## config.mk

```make
export PLATFORM = asap7
export DESIGN_NAME = mult32x32_ctrl
export DESIGN_NICKNAME = d
export VERILOG_FILES = /design/src/rtl/mult32x32_ctrl.sv
export SDC_FILE = /design/constraint.sdc
export NUM_CORES = 1
export LEC_CHECK = 0
export ABC_AREA = 1
export CAP_MARGIN = 20
export CORE_MARGIN = 1
export CORE_UTILIZATION = 60
export CORNER = BC
export DETAILED_ROUTE_END_ITERATION = 7
export DONT_BUFFER_PORTS = 1
export PLACE_DENSITY = 0.86
export SYNTH_ARGS = -nofsm -noshare
export SYNTH_HDL_FRONTEND = slang
export SYNTH_SLANG_ARGS = --single-unit
```

## constraint.sdc

```tcl
# times in ps, capacitances in fF
create_clock -name clk -period 599 [get_ports clk]
set_input_delay 59.9 -clock clk [delete_from_list [all_inputs] [get_ports clk]]
set_output_delay 59.9 -clock clk [all_outputs]
set_load 2 [all_outputs]
```

## src/rtl/mult32x32_ctrl.sv

```systemverilog
// rtl/mult32x32_ctrl.sv - sequencing controller for the 32x32 multiplier
//
// Latches two 32-bit operands on an accepted start and steps the external
// arithmetic unit through up to four 16x16 partial products (S00..S11).
// When the sequence ends it registers the unit's 64-bit product into result
// and pulses done for one cycle.
//
// Ports:
//   clk, reset        clock, asynchronous active-high reset
//   start, a_in, b_in request and operands, sampled only in IDLE
//   product           product register read back from the arithmetic unit
//   a, b              latched operands driven to the arithmetic unit
//   a_sel, b_sel      half selects (1 = low half, 0 = high half)
//   shift_sel         00 <<0, 01 <<16, 10 <<32, 11 add zero
//   upd_prod          accumulate the shifted partial product this edge
//   clr_prod          clear the product this edge
//   busy, done        status; done is a one-cycle pulse with result valid
//   result            final product, held until the next completion
module mult32x32_ctrl #(
  parameter bit EARLY_TERM = 1'b1
) (
  input  logic        clk,
  input  logic        reset,
  input  logic        start,
  input  logic [31:0] a_in,
  input  logic [31:0] b_in,
  input  logic [63:0] product,
  output logic [31:0] a,
  output logic [31:0] b,
  output logic        a_sel,
  output logic        b_sel,
  output logic [1:0]  shift_sel,
  output logic        upd_prod,
  output logic        clr_prod,
  output logic        busy,
  output logic        done,
  output logic [63:0] result
);

  typedef enum logic [2:0] {
    IDLE = 3'd0,
    S00  = 3'd1,
    S01  = 3'd2,
    S10  = 3'd3,
    S11  = 3'd4,
    DONE = 3'd5
  } state_t;

  state_t state, state_nxt;
  logic   a_hi, b_hi;

  // With early termination off every step is treated as having a nonzero
  // upper half, so the full four-step sequence always runs.
  assign a_hi = EARLY_TERM ? (a[31:16] != 16'd0) : 1'b1;
  assign b_hi = EARLY_TERM ? (b[31:16] != 16'd0) : 1'b1;

  always_ff @(posedge clk or posedge reset) begin
    if (reset) begin
      state  <= IDLE;
      a      <= 32'd0;
      b      <= 32'd0;
      result <= 64'd0;
      done   <= 1'b0;
    end else begin
      state <= state_nxt;
      if (state == IDLE && start) begin
        a <= a_in;
        b <= b_in;
      end
      // The product register already holds the last step's sum in DONE.
      if (state == DONE) begin
        result <= product;
        done   <= 1'b1;
      end else begin
        done   <= 1'b0;
      end
    end
  end

  always_comb begin
    state_nxt = state;
    a_sel     = 1'b0;
    b_sel     = 1'b0;
    shift_sel = 2'b11;
    upd_prod  = 1'b0;
    clr_prod  = 1'b0;
    busy      = (state != IDLE);
    case (state)
      IDLE: begin
        // Product clear coincides with operand capture.
        clr_prod = start;
        if (start) state_nxt = S00;
      end
      S00: begin
        a_sel     = 1'b1;
        b_sel     = 1'b1;
        shift_sel = 2'b00;
        upd_prod  = 1'b1;
        if (b_hi)      state_nxt = S01;
        else if (a_hi) state_nxt = S10;
        else           state_nxt = DONE;
      end
      S01: begin
        a_sel     = 1'b1;
        b_sel     = 1'b0;
        shift_sel = 2'b01;
        upd_prod  = 1'b1;
        state_nxt = a_hi ? S10 : DONE;
      end
      S10: begin
        a_sel     = 1'b0;
        b_sel     = 1'b1;
        shift_sel = 2'b01;
        upd_prod  = 1'b1;
        state_nxt = b_hi ? S11 : DONE;
      end
      S11: begin
        a_sel     = 1'b0;
        b_sel     = 1'b0;
        shift_sel = 2'b10;
        upd_prod  = 1'b1;
        state_nxt = DONE;
      end
      DONE: begin
        state_nxt = IDLE;
      end
      default: begin
        state_nxt = IDLE;
      end
    endcase
  end

endmodule

```

# Yosys cells after proc, flatten, opt, wreduce, memory -nomap -nowiden
# Index checks and enable logic that the tools add are counted.
word_totals:
  regBits: 132
  latchBits: 0
  ramBits: 0
  romBits: 0
  input_bits: 131
  out_inout_bits: 136
  word_cells: 31
  mem_count: 0
classes:
  add_sub_neg: 0
  multipliers: 0
  div_mod_pow: 0
  magnitude_cmp: 0
  eq_ne: 6
  n_shift: 0
  n_mux: 11
  bitwise_logic: 0
  n_reduce_logical: 9
op_table:
  columns: ["operator", "count"]
  rows:
  - ["16-bit nonzero test", 2]
  - ["3-bit case mux with 5 select lines", 1]
  - ["3-bit two-way mux", 3]
  - ["3-bit by 2-bit == test with 1-bit output (second input constant)", 2]
  - ["3-bit == test (second input constant)", 2]
  - ["1-bit two-way mux", 6]
  - ["2-bit case mux with 3 select lines", 1]
  - ["2-bit OR reduction", 3]
  - ["4-bit OR reduction", 1]
  - ["3-bit by 1-bit == test with 1-bit output (second input constant)", 1]
  - ["3-bit logical NOT", 1]
  - ["3-bit nonzero test", 1]
  - ["2-bit inequality test (second input constant)", 1]
  - ["1-bit logical AND", 1]

# Logic depth before layout (Yosys ltp)
# Gate-level depths: netlist (run 1).
logic_depth:
  word_depth: 4
  depth_mapped: 7
  mapped_depth_nobuf: 6

# Worst setup path before layout (run 1)
# Ideal clock, no wire load.
synth_path:
  kind: "flip-flop to output port"
  start: "reg state[2]"
  end: "out upd_prod"
  t_arrival_ps: 135.4
  required_ps: 539.1
  path_slack_ps: 403.7
  path_stages_with_launch: 6
  n_path_buf: 1
  cell_sequence: "DFFASRHQNx1 INVx2 BUFx3 NOR2x1 AOI22x1 NAND2x1"
synth_via:
  elab_chain_len: 3
  elab_cells_between_ends: 6
  classes_between: "eq/ne: 4; mux: 1; reduce/logical: 1"
synth_lines:
  columns: ["item", "line_no", "rtl"]
  rows:
  - ["from (decl)", "49", "state_t state, state_nxt;"]
  - ["from (signal assigned)", "65", "state <= state_nxt;"]
  - ["3-bit by 1-bit == test with 1-bit output, or another cell as far along", "88", "case (state)"]
  - ["4-bit OR reduction (no line) (*)", null, null]
  - ["1-bit two-way mux (*)", "88", null]
  - ["to (decl)", "33", "output logic upd_prod,"]
# Every way passes the cells marked *; elsewhere a longest branch is shown, timed or not.

# Worst setup path in the final report (run 1)
layout_path:
  start: "reg state[0]"
  end: "out clr_prod"
layout_via:
  elab_chain_len: 2
layout_lines:
  columns: ["item", "line_no", "rtl"]
  rows:
  - ["3-bit logical NOT", "88", null]
  - ["1-bit two-way mux", "88", null]
  - ["to (decl)", "34", "output logic clr_prod,"]
# No other way between the ends.

==> results of run 1 <==
[worst reg2reg max path: cells and delay by family (launching register included)]
kind | cells | stage delay (ps)
and+or+nand+nor | 2 | 180
DFF | 1 | 69
AOI/OAI and AO/OA | 1 | 59
[power groups by stage]
stage          combinational (uW)  clock [uW]  sequential [uW]
2_1_floorplan                 619           0              606
3_3_place_gp                  612           0              612
3_5_place_dp                  623           0              615
4_1_cts                       626         354              609
5_1_grt                       654         365              615
6_report                      626         352              608
[metrics by stage]
| step | power [uW] | utilization (%) | area, sq um |
|---|---|---|---|
| floorplan | 1225 | - | 94.58 |
| global placement | 1224 | 64.78 | 93.09 |
| detailed placement | 1239 | 64.78 | 93.09 |
| CTS | 1588 | 68.43 | 98.33 |
| global route | 1634 | 68.43 | 98.33 |
| finish | 1586 | 68.43 | 98.33 |
[synthesized netlist by cell type, types with 4 or more instances]
cell	instances
BUFx2	20
NAND2x1	23
BUFx3	8
OAI21x1	4
INVx1	133
DFFASRHQNx1	132
BUFx6f	12
AO21x2	50
AND3x1	130
NOR2x1	12
AO21x1	79
[area by class of cell]
class                   instances  area [sq um]  area share (%)
flip-flops and latches        132         50.04           50.89
multi-input cells             309         28.42           28.90
inverters                     138         6.211           6.317
tie cells                     132         5.774           5.872
clock buffers                  26         4.753           4.834
well taps                      88         2.566           2.610
clock inverters                 6        0.4811          0.4893
repair buffers                  1       0.08748         0.08897
[registers in the layout, indices dropped and copies added (netlist names)]
register  flops
a            32
done          1
b            32
state         3
result       64
[logic make-up (layout without fill, tap and decap cells)]
group | after synthesis | after routing
and+or+nand+nor | 173 | 173
AOI/OAI and AO/OA | 136 | 136
DFF | 132 | 132
other | 1 | 132
buffers and inverters | 179 | 171
[metal layers]
layer,routed length (um),vias to the layer above
M2,502,2965
M6,0,0
M3,791,670
M1,-,2053
M5,153,0
M7,0,-
M4,377,152
[worst max path at each step]
stage                       endpoint  slack (ps)  cells after the start                  from
floorplan           a[0]$_DFFE_PP0P_         293                      1                 reset
global placement            clr_prod         286                      3  state[0]$_DFFE_PP0P_
detailed placement          clr_prod         280                      3  state[0]$_DFFE_PP0P_
CTS                         clr_prod         218                      3  state[0]$_DFFE_PP0P_
global route                clr_prod         209                      3  state[0]$_DFFE_PP0P_
finish                      clr_prod         196                      3  state[0]$_DFFE_PP0P_
==> results.cfg, run 1 <==
[outcome]
status = completed

[timing]
max_freq_mhz = 2479
rsz0062_at_grt = false
fin_crit_ps = 403.5
finalMaxSlewViolations = 0
fin_crit_sh_pct = 67.36
hold_ws_ps = 7.509
finClkSkew_ps = 4.065
setup_viol = 0
final.setup.tns_ps = 0
final-hold-violation-count = 0
worst_pin_slew_ps = 209.3
setup_ws_ps = 195.5
slew_headroom_pct = 34.58

[yosys]
syn_area_sq_um = 88.85
yosysUniqueCellTypes = 23
synth_area_leader_cell = DFFASRHQNx1
ys_seq_elements = 132
ys_seq_area_share_pct = 56.32
async_flop_share_pct = 100.0
synth_simple_gate_area_share_pct = 17.51
synth_area_leaders = DFFASRHQNx1 56%, AND3x1 13%, AO21x1 7.8%
synth_ff_type = DFFASRHQNx1
synth_comb_area_leader = simple AND/OR/NAND/NOR gates
yosys_warnings = 1
synth_compound_area_share_pct = 14.47
yosysTopAreaCellShare_pct = 56.32
synthXorXnorAreaFrac_pct = 0
synthCells = 621
avgSynthCellArea_sq_um = 0.1431
synth_fa_ha_area_share_pct = 0

[layout]
nFillCells = 696
mostFrequentLayoutCells = 132 x INVx1, 132 x DFFASRHQNx1, 132 x TIEHIx1
area_growth_pct = 10.67
layout-drive-gt1-share_pct = 12.90
fin_nets = 862
diodes = 0
final_cell_count_no_fill = 832

[pwr]
p_seq_share_pct = 38.3
comb_power_share_pct = 39.5
internal-power_uw = 985.5
p_sw_share_pct = 37.87
vdd_drop_max_mv = 3.667
switchingPower_uw = 600.6
clkPwrFrac_pct = 22.2
power_per_cell_area_mw_per_mm2 = 16130
p_leak_uw = 0.04135

[global_route]
track_usage_pct = 10.88
grt_pass1_wl_mm = 2.742
grt_use_m4_pct = 8.056
use_m3_pct = 19.69
grt_start_max_net_pins = 71
gr-max-usage-layer = M2
gr-total-overflow = 0
grt_pass1_vias = 5318
grtUsagem2_pct = 21.92

[min_path]
hold_class = input pin to asynchronous set/reset pin

[die]
io-pin-count = 267
rows = 44
die_y_um = 14.17
initial_core_util_pct = 61.83
dieArea_sq_um = 200.7
die_x_um = 14.17
core_area_sq_um = 143.7

[placed_design]
port_buffers = 0
dp_cells = 800
pre_cts_slack_ps = 280.4
place_hpwl_mm = 1.357
gp_congestion = 0.5745

[clock_network]
cts_resized = 0
cts_setup_buffers = 0
cts_tree = done
cts_made_buffers = 17
max-clock-path-buffers = 2
h-tree-depth = 4
cts_sinks = 132
clkLatencyLatePin_ps = 62
holdBufCountCts = 0
path_clk_slew_ps = 11
cts_root_buffer = BUFx4

[setup_path]
r2r-end = b[10]$_DFFE_PP0P_
cp_slowest_cell = NAND2x2
cp_max_fo = 66
r2r_start = state[0]$_DFFE_PP0P_
worstPathCellList = AND3x4 -> NAND2x2 -> INVx1
critPathRequiredTime_ps = 539
path_delay_family = simple AND/OR/NAND/NOR gates
arrival_ps = 344
criticalPathCategory = register to output port
worstPathBufferInverterCount = 1
crit_path_end_kind = output port
cp-start-kind = register
r2r_cells = 3
cp_slowest_stage_delay_ps = 100
reg2reg_slack_ps = 276

[run]
drv_cap = 0

[route]
wl_per_cell_um = 2.192
ant_nets = 0
drtPass1Iterations = 4
drt_iter0_drc = 204
via_count = 5840
routed_wl_mm = 1.824
drc = 0
viasPerCell = 7.019
Note: power is estimated with default switching activity, not from simulation.
==> run 2: changes to the inputs <==
- CORE_UTILIZATION: 60 -> 57
- clock period: 599 -> 350 ps (I/O delays scaled with it)
==> run 2 against run 1 <==
Against the previous run:
- setup slack got worse by 130 ps
- design area rose by 21%
- critical path depth did not move
- sequential cell count did not move
- non-clock buffer count rose by 278
- die area rose by 4.5%
- first-iteration DRC count rose by 50%
- sequential power rose by 73%
- sequential share of layout area fell by 8.9 points
- total power rose by 85%
- count of clock-buffer cells in the layout fell by 1
- critical path type unchanged
- largest power group unchanged
==> results.cfg, run 2 (synthesis gave the netlist of run 1 again) <==
[clock_network]
holdBufCountCts = 168
h-tree-depth = 4
max-clock-path-buffers = 2
cts_root_buffer = BUFx4
path_clk_slew_ps = 11
cts_sinks = 132
cts_resized = 0
cts_made_buffers = 17
cts_tree = done
cts_setup_buffers = 0
clkLatencyLatePin_ps = 61

[min_path]
hold_class = input pin to asynchronous set/reset pin

[timing]
finClkSkew_ps = 4.151
fin_crit_ps = 287.1
worst_pin_slew_ps = 213.5
slew_headroom_pct = 33.27
max_freq_mhz = 3483
setup_viol = 0
final.setup.tns_ps = 0
setup_ws_ps = 62.93
fin_crit_sh_pct = 82.02
final-hold-violation-count = 0
finalMaxSlewViolations = 0
rsz0062_at_grt = false

[layout]
nFillCells = 516
post-route-util_pct = 78.97
fin_nets = 1140
final_area_sq_um = 119.2
final_common_cell = BUFx2
mostFrequentLayoutCells = 274 x BUFx2, 132 x INVx1, 132 x DFFASRHQNx1, 132 x TIEHIx1, 130 x AND3x1
largest_reg_flops = 64
diodes = 0
largestRegisters = result: 64 flops, a: 32 flops, b: 32 flops
area_growth_pct = 34.11
regMostFlops = result
layout-drive-gt1-share_pct = 36.47

[placed_design]
pre_cts_slack_ps = 130.3
port_buffers = 0
gp_congestion = 0.5870
place_hpwl_mm = 1.362
placed_area_sq_um = 93.88

[setup_path]
path_delay_family = flip-flops
crit_path_end_kind = output port
arrival_ps = 252
worstPathCellList = AND3x4 -> BUFx3 -> INVx1
cp_slowest_cell = DFFASRHQNx1
cp_max_fo = 65
cp_slowest_stage_delay_ps = 68
worstPathBufferInverterCount = 2
critPathRequiredTime_ps = 315
cp-start-kind = register
criticalPathCategory = register to output port

[global_route]
track_usage_pct = 12.33
grt_start_max_net_pins = 67
gr-total-overflow = 0
grt_pass1_wl_mm = 3.277
grt_pass1_vias = 6354

[die]
io-pin-count = 267
initial_core_util_pct = 58.88
dieArea_sq_um = 209.8
die_y_um = 14.49
core_area_sq_um = 150.9
rows = 45
die_x_um = 14.49

[route]
wl_per_cell_um = 2.237
route.m4.wl_um = 514
drt_iter0_drc = 306
viasPerCell = 6.903
routed_wl_mm = 2.483
drtPass1Iterations = 4
ant_nets = 0
via_count = 7662
drc = 0
wl_m3_mm = 1.185
wl_m2_um = 631

[pwr]
power_per_cell_area_mw_per_mm2 = 24680
vdd_drop_max_mv = 7.377
p_leak_uw = 0.05686

[outcome]
status = completed

[run]
drv_cap = 0
run 2: cell types whose count changed in the layout (fill, tap and decap cells not counted), sizes merged:
cell and delta:
BUF +277, INV -1
run 2: layer usage:
| layer | track usage [%] | vias to the layer above | share of wire, % |
|---|---|---|---|
| M7 | 0 | - | 0 |
| M6 | 0 | 0 | 0 |
| M5 | 5.069 | 2 | 6.0 |
| M4 | 8.072 | 183 | 21 |
| M3 | 23.65 | 1044 | 48 |
| M2 | 24.52 | 3826 | 25 |
| M1 | - | 2607 | - |
run 2: stage by stage:
| stage | total power [uW] | hold slack [ps] | cells |
|---|---|---|---|
| after detailed placement | 2124 | 32.18 | 807 |
| after floorplan | 2096 | 46.20 | 752 |
| after global routing | 3012 | 0.5311 | 1110 |
| final | 2941 | 5.025 | 1110 |
| after global placement | 2103 | 46.37 | 806 |
| after CTS | 2843 | -15.84 | 1005 |
run 2: report_power, final:
part | internal [uW] | leakage (uW) | switching, uW
Combinational | 503 | 0.0370 | 759
Sequential | 920 | 0.0149 | 130
Clock | 401 | 0.00501 | 226
Total | 1820 | 0.0569 | 1120
run 2: layout make-up:
type / count / area, sq um / area share, %
flip-flops and latches: 132 / 50.04 / 41.99
multi-input cells: 309 / 28.42 / 23.85
repair buffers: 279 / 20.72 / 17.39
inverters: 138 / 6.211 / 5.212
tie cells: 132 / 5.774 / 4.845
clock buffers: 25 / 4.957 / 4.160
well taps: 90 / 2.624 / 2.202
clock inverters: 5 / 0.4228 / 0.3548
run 2: final timing paths:
check                                  startpoint                      to  slack (ps)  cells past startpoint
min reg2reg                result[44]$_DFFE_PP0P_  result[44]$_DFFE_PP0P_          55                      2
min                                         reset  result[38]$_DFFE_PP0P_           5                      4
max reg2reg                  state[0]$_DFFE_PP0P_       a[15]$_DFFE_PP0P_          90                      6
min in group clk                            start       a[18]$_DFFE_PP0P_           7                      3
max                          state[0]$_DFFE_PP0P_                    busy          63                      3
max in group asynchronous                   reset       a[14]$_DFFE_PP0P_         258                      5
run 2: tightest hold or removal path: stages:
cell and delay (ps):
BUFx2 11, BUFx2 14, INVx3 7, BUFx16f 19
==> run 3: changes to the inputs <==
- CORE_UTILIZATION: 57 -> 60
- clock period: 350 -> 285 ps (I/O delays scaled with it)
==> run 3 against run 2 <==
Against the previous run:
- final cell count increased by 3.9%
- hold slack got worse by 4.2 ps
- via count grew 5.2%
- count of clock-buffer cells in the layout up 3
- first-iteration DRC count shrank 1.3%
- clock power grew 29%
- core utilization up 6.2 points
- total power up 29%
- design area is 2.7% higher
- register-to-register slack lost 46 ps
==> results.cfg, run 3 (synthesis gave the netlist of run 1 again) <==
[setup_path]
cp_slowest_cell = DFFASRHQNx1
arrival_ps = 244
crit_path_end_kind = output port
worstPathBufferInverterCount = 2
cp_slowest_stage_delay_ps = 69
cp-start-kind = register
cp_max_fo = 17
path_delay_family = flip-flops
critPathRequiredTime_ps = 257
criticalPathCategory = register to output port
worstPathCellList = AND3x4 -> NAND2x2 -> BUFx3 -> INVx1

[placed_design]
port_buffers = 0
place_hpwl_mm = 1.379
pre_cts_slack_ps = 79.02
gp_congestion = 0.5943

[die]
die_x_um = 14.17
initial_core_util_pct = 61.83
dieArea_sq_um = 200.7
io-pin-count = 267
rows = 44
die_y_um = 14.17
core_area_sq_um = 143.7

[timing]
worst_pin_slew_ps = 157.9
finalMaxSlewViolations = 0
finClkSkew_ps = 3.724
setup_viol = 0
final-hold-violation-count = 0
fin_crit_sh_pct = 95.49
final.setup.tns_ps = 0
fin_crit_ps = 272.2
slew_headroom_pct = 50.67
rsz0062_at_grt = false
max_freq_mhz = 3674
setup_ws_ps = 12.84

[route]
wl_per_cell_um = 2.342
viasPerCell = 6.994
drc = 0
routed_wl_mm = 2.700
ant_nets = 0
drtPass1Iterations = 4
route.m4.wl_um = 556
wl_m2_um = 659
wl_m3_mm = 1.330
via_count = 8064
drt_iter0_drc = 302

[clock_network]
h-tree-depth = 4
path_clk_slew_ps = 11
cts_tree = done
cts_sinks = 132
cts_made_buffers = 17
clkLatencyLatePin_ps = 61
cts_resized = 0
cts_setup_buffers = 0
cts_root_buffer = BUFx4
max-clock-path-buffers = 2

[pwr]
power_per_cell_area_mw_per_mm2 = 30990
vdd_drop_max_mv = 10.73
p_leak_uw = 0.05890

[run]
drv_cap = 0

[layout]
largestRegisters = result: 64 flops, a: 32 flops, b: 32 flops
final_common_cell = BUFx2
mostFrequentLayoutCells = 318 x BUFx2, 132 x INVx1, 132 x DFFASRHQNx1, 132 x TIEHIx1, 130 x AND3x1
largest_reg_flops = 64
nFillCells = 436
regMostFlops = result
layout-drive-gt1-share_pct = 39.15
diodes = 0
fin_nets = 1183
area_growth_pct = 37.79

[global_route]
gr-total-overflow = 0
grt_pass1_vias = 6590
track_usage_pct = 13.41
grt_start_max_net_pins = 78
grt_pass1_wl_mm = 3.381

[outcome]
status = completed

[min_path]
hold_class = input pin to asynchronous set/reset pin
## run 3: through the flow
step                      utilization, %  total power (uW)  instance area [sq um]  hold slack, ps  cells
after global routing               85.20              3875                  122.4          0.2534   1153
after global placement             65.27              2587                  93.79           30.62    806
after detailed placement           65.27              2614                  93.79           31.35    806
after floorplan                        -              2574                  94.58           39.70    752
after CTS                          77.84              3557                  111.9          -22.63   1008
final                              85.20              3795                  122.4          0.8708   1153
## run 3: timing repair
action                                 4_1_cts  5_1_grt
setup endpoints to repair                    0        0
hold buffers                               170      145
endpoints found under the hold margin      160       62
## run 3: worst paths after layout
path	startpoint	slack (ps)	endpoint	cells after the start
min in group clk	product[54]	1	result[54]$_DFFE_PP0P_	4
max in group asynchronous	reset	231	b[0]$_DFFE_PP0P_	4
setup / recovery	state[0]$_DFFE_PP0P_	13	clr_prod	4
hold / removal	reset	0.9	b[19]$_DFFE_PP0P_	4
hold reg to reg	result[1]$_DFFE_PP0P_	55	result[1]$_DFFE_PP0P_	2
setup reg to reg	state[0]$_DFFE_PP0P_	44	b[29]$_DFFE_PP0P_	6
## run 3: report_power, final
group          leakage [uW]  switching, uW  internal, uW  total, uW
Clock               0.00526            286           524        810
Combinational        0.0388            978           711       1690
Sequential           0.0149            166          1130       1300
Total                0.0589           1430          2360       3790
## run 3: layout make-up
cell class,count,area (sq um),share of cell area (%)
timing repair buffer,322,23.75,19.40
inverter,138,6.211,5.073
clock buffer,28,5.336,4.359
tie,132,5.774,4.716
sequential,132,50.04,40.87
clock inverter,4,0.3353,0.2739
multi-input combinational,309,28.42,23.21
tap,88,2.566,2.096
## run 3: worst reg2reg max path, stage delays in order (launching register included)
cell and delay (ps):
DFFASRHQNx1 69, AND3x4 32, BUFx6f 20, AND3x1 65
BUFx2 15, AO21x2 12, BUFx2 14
## run 3: metal layers
metal  part of all wire, %  up-vias  global-route usage (%)
M1                       -     2695                       -
M2                      24     4045                   25.51
M3                      49     1148                   27.37
M4                      21      174                   8.661
M5                     5.6        2                   4.603
M6                   0.037        0                       0
M7                       0        -                       0
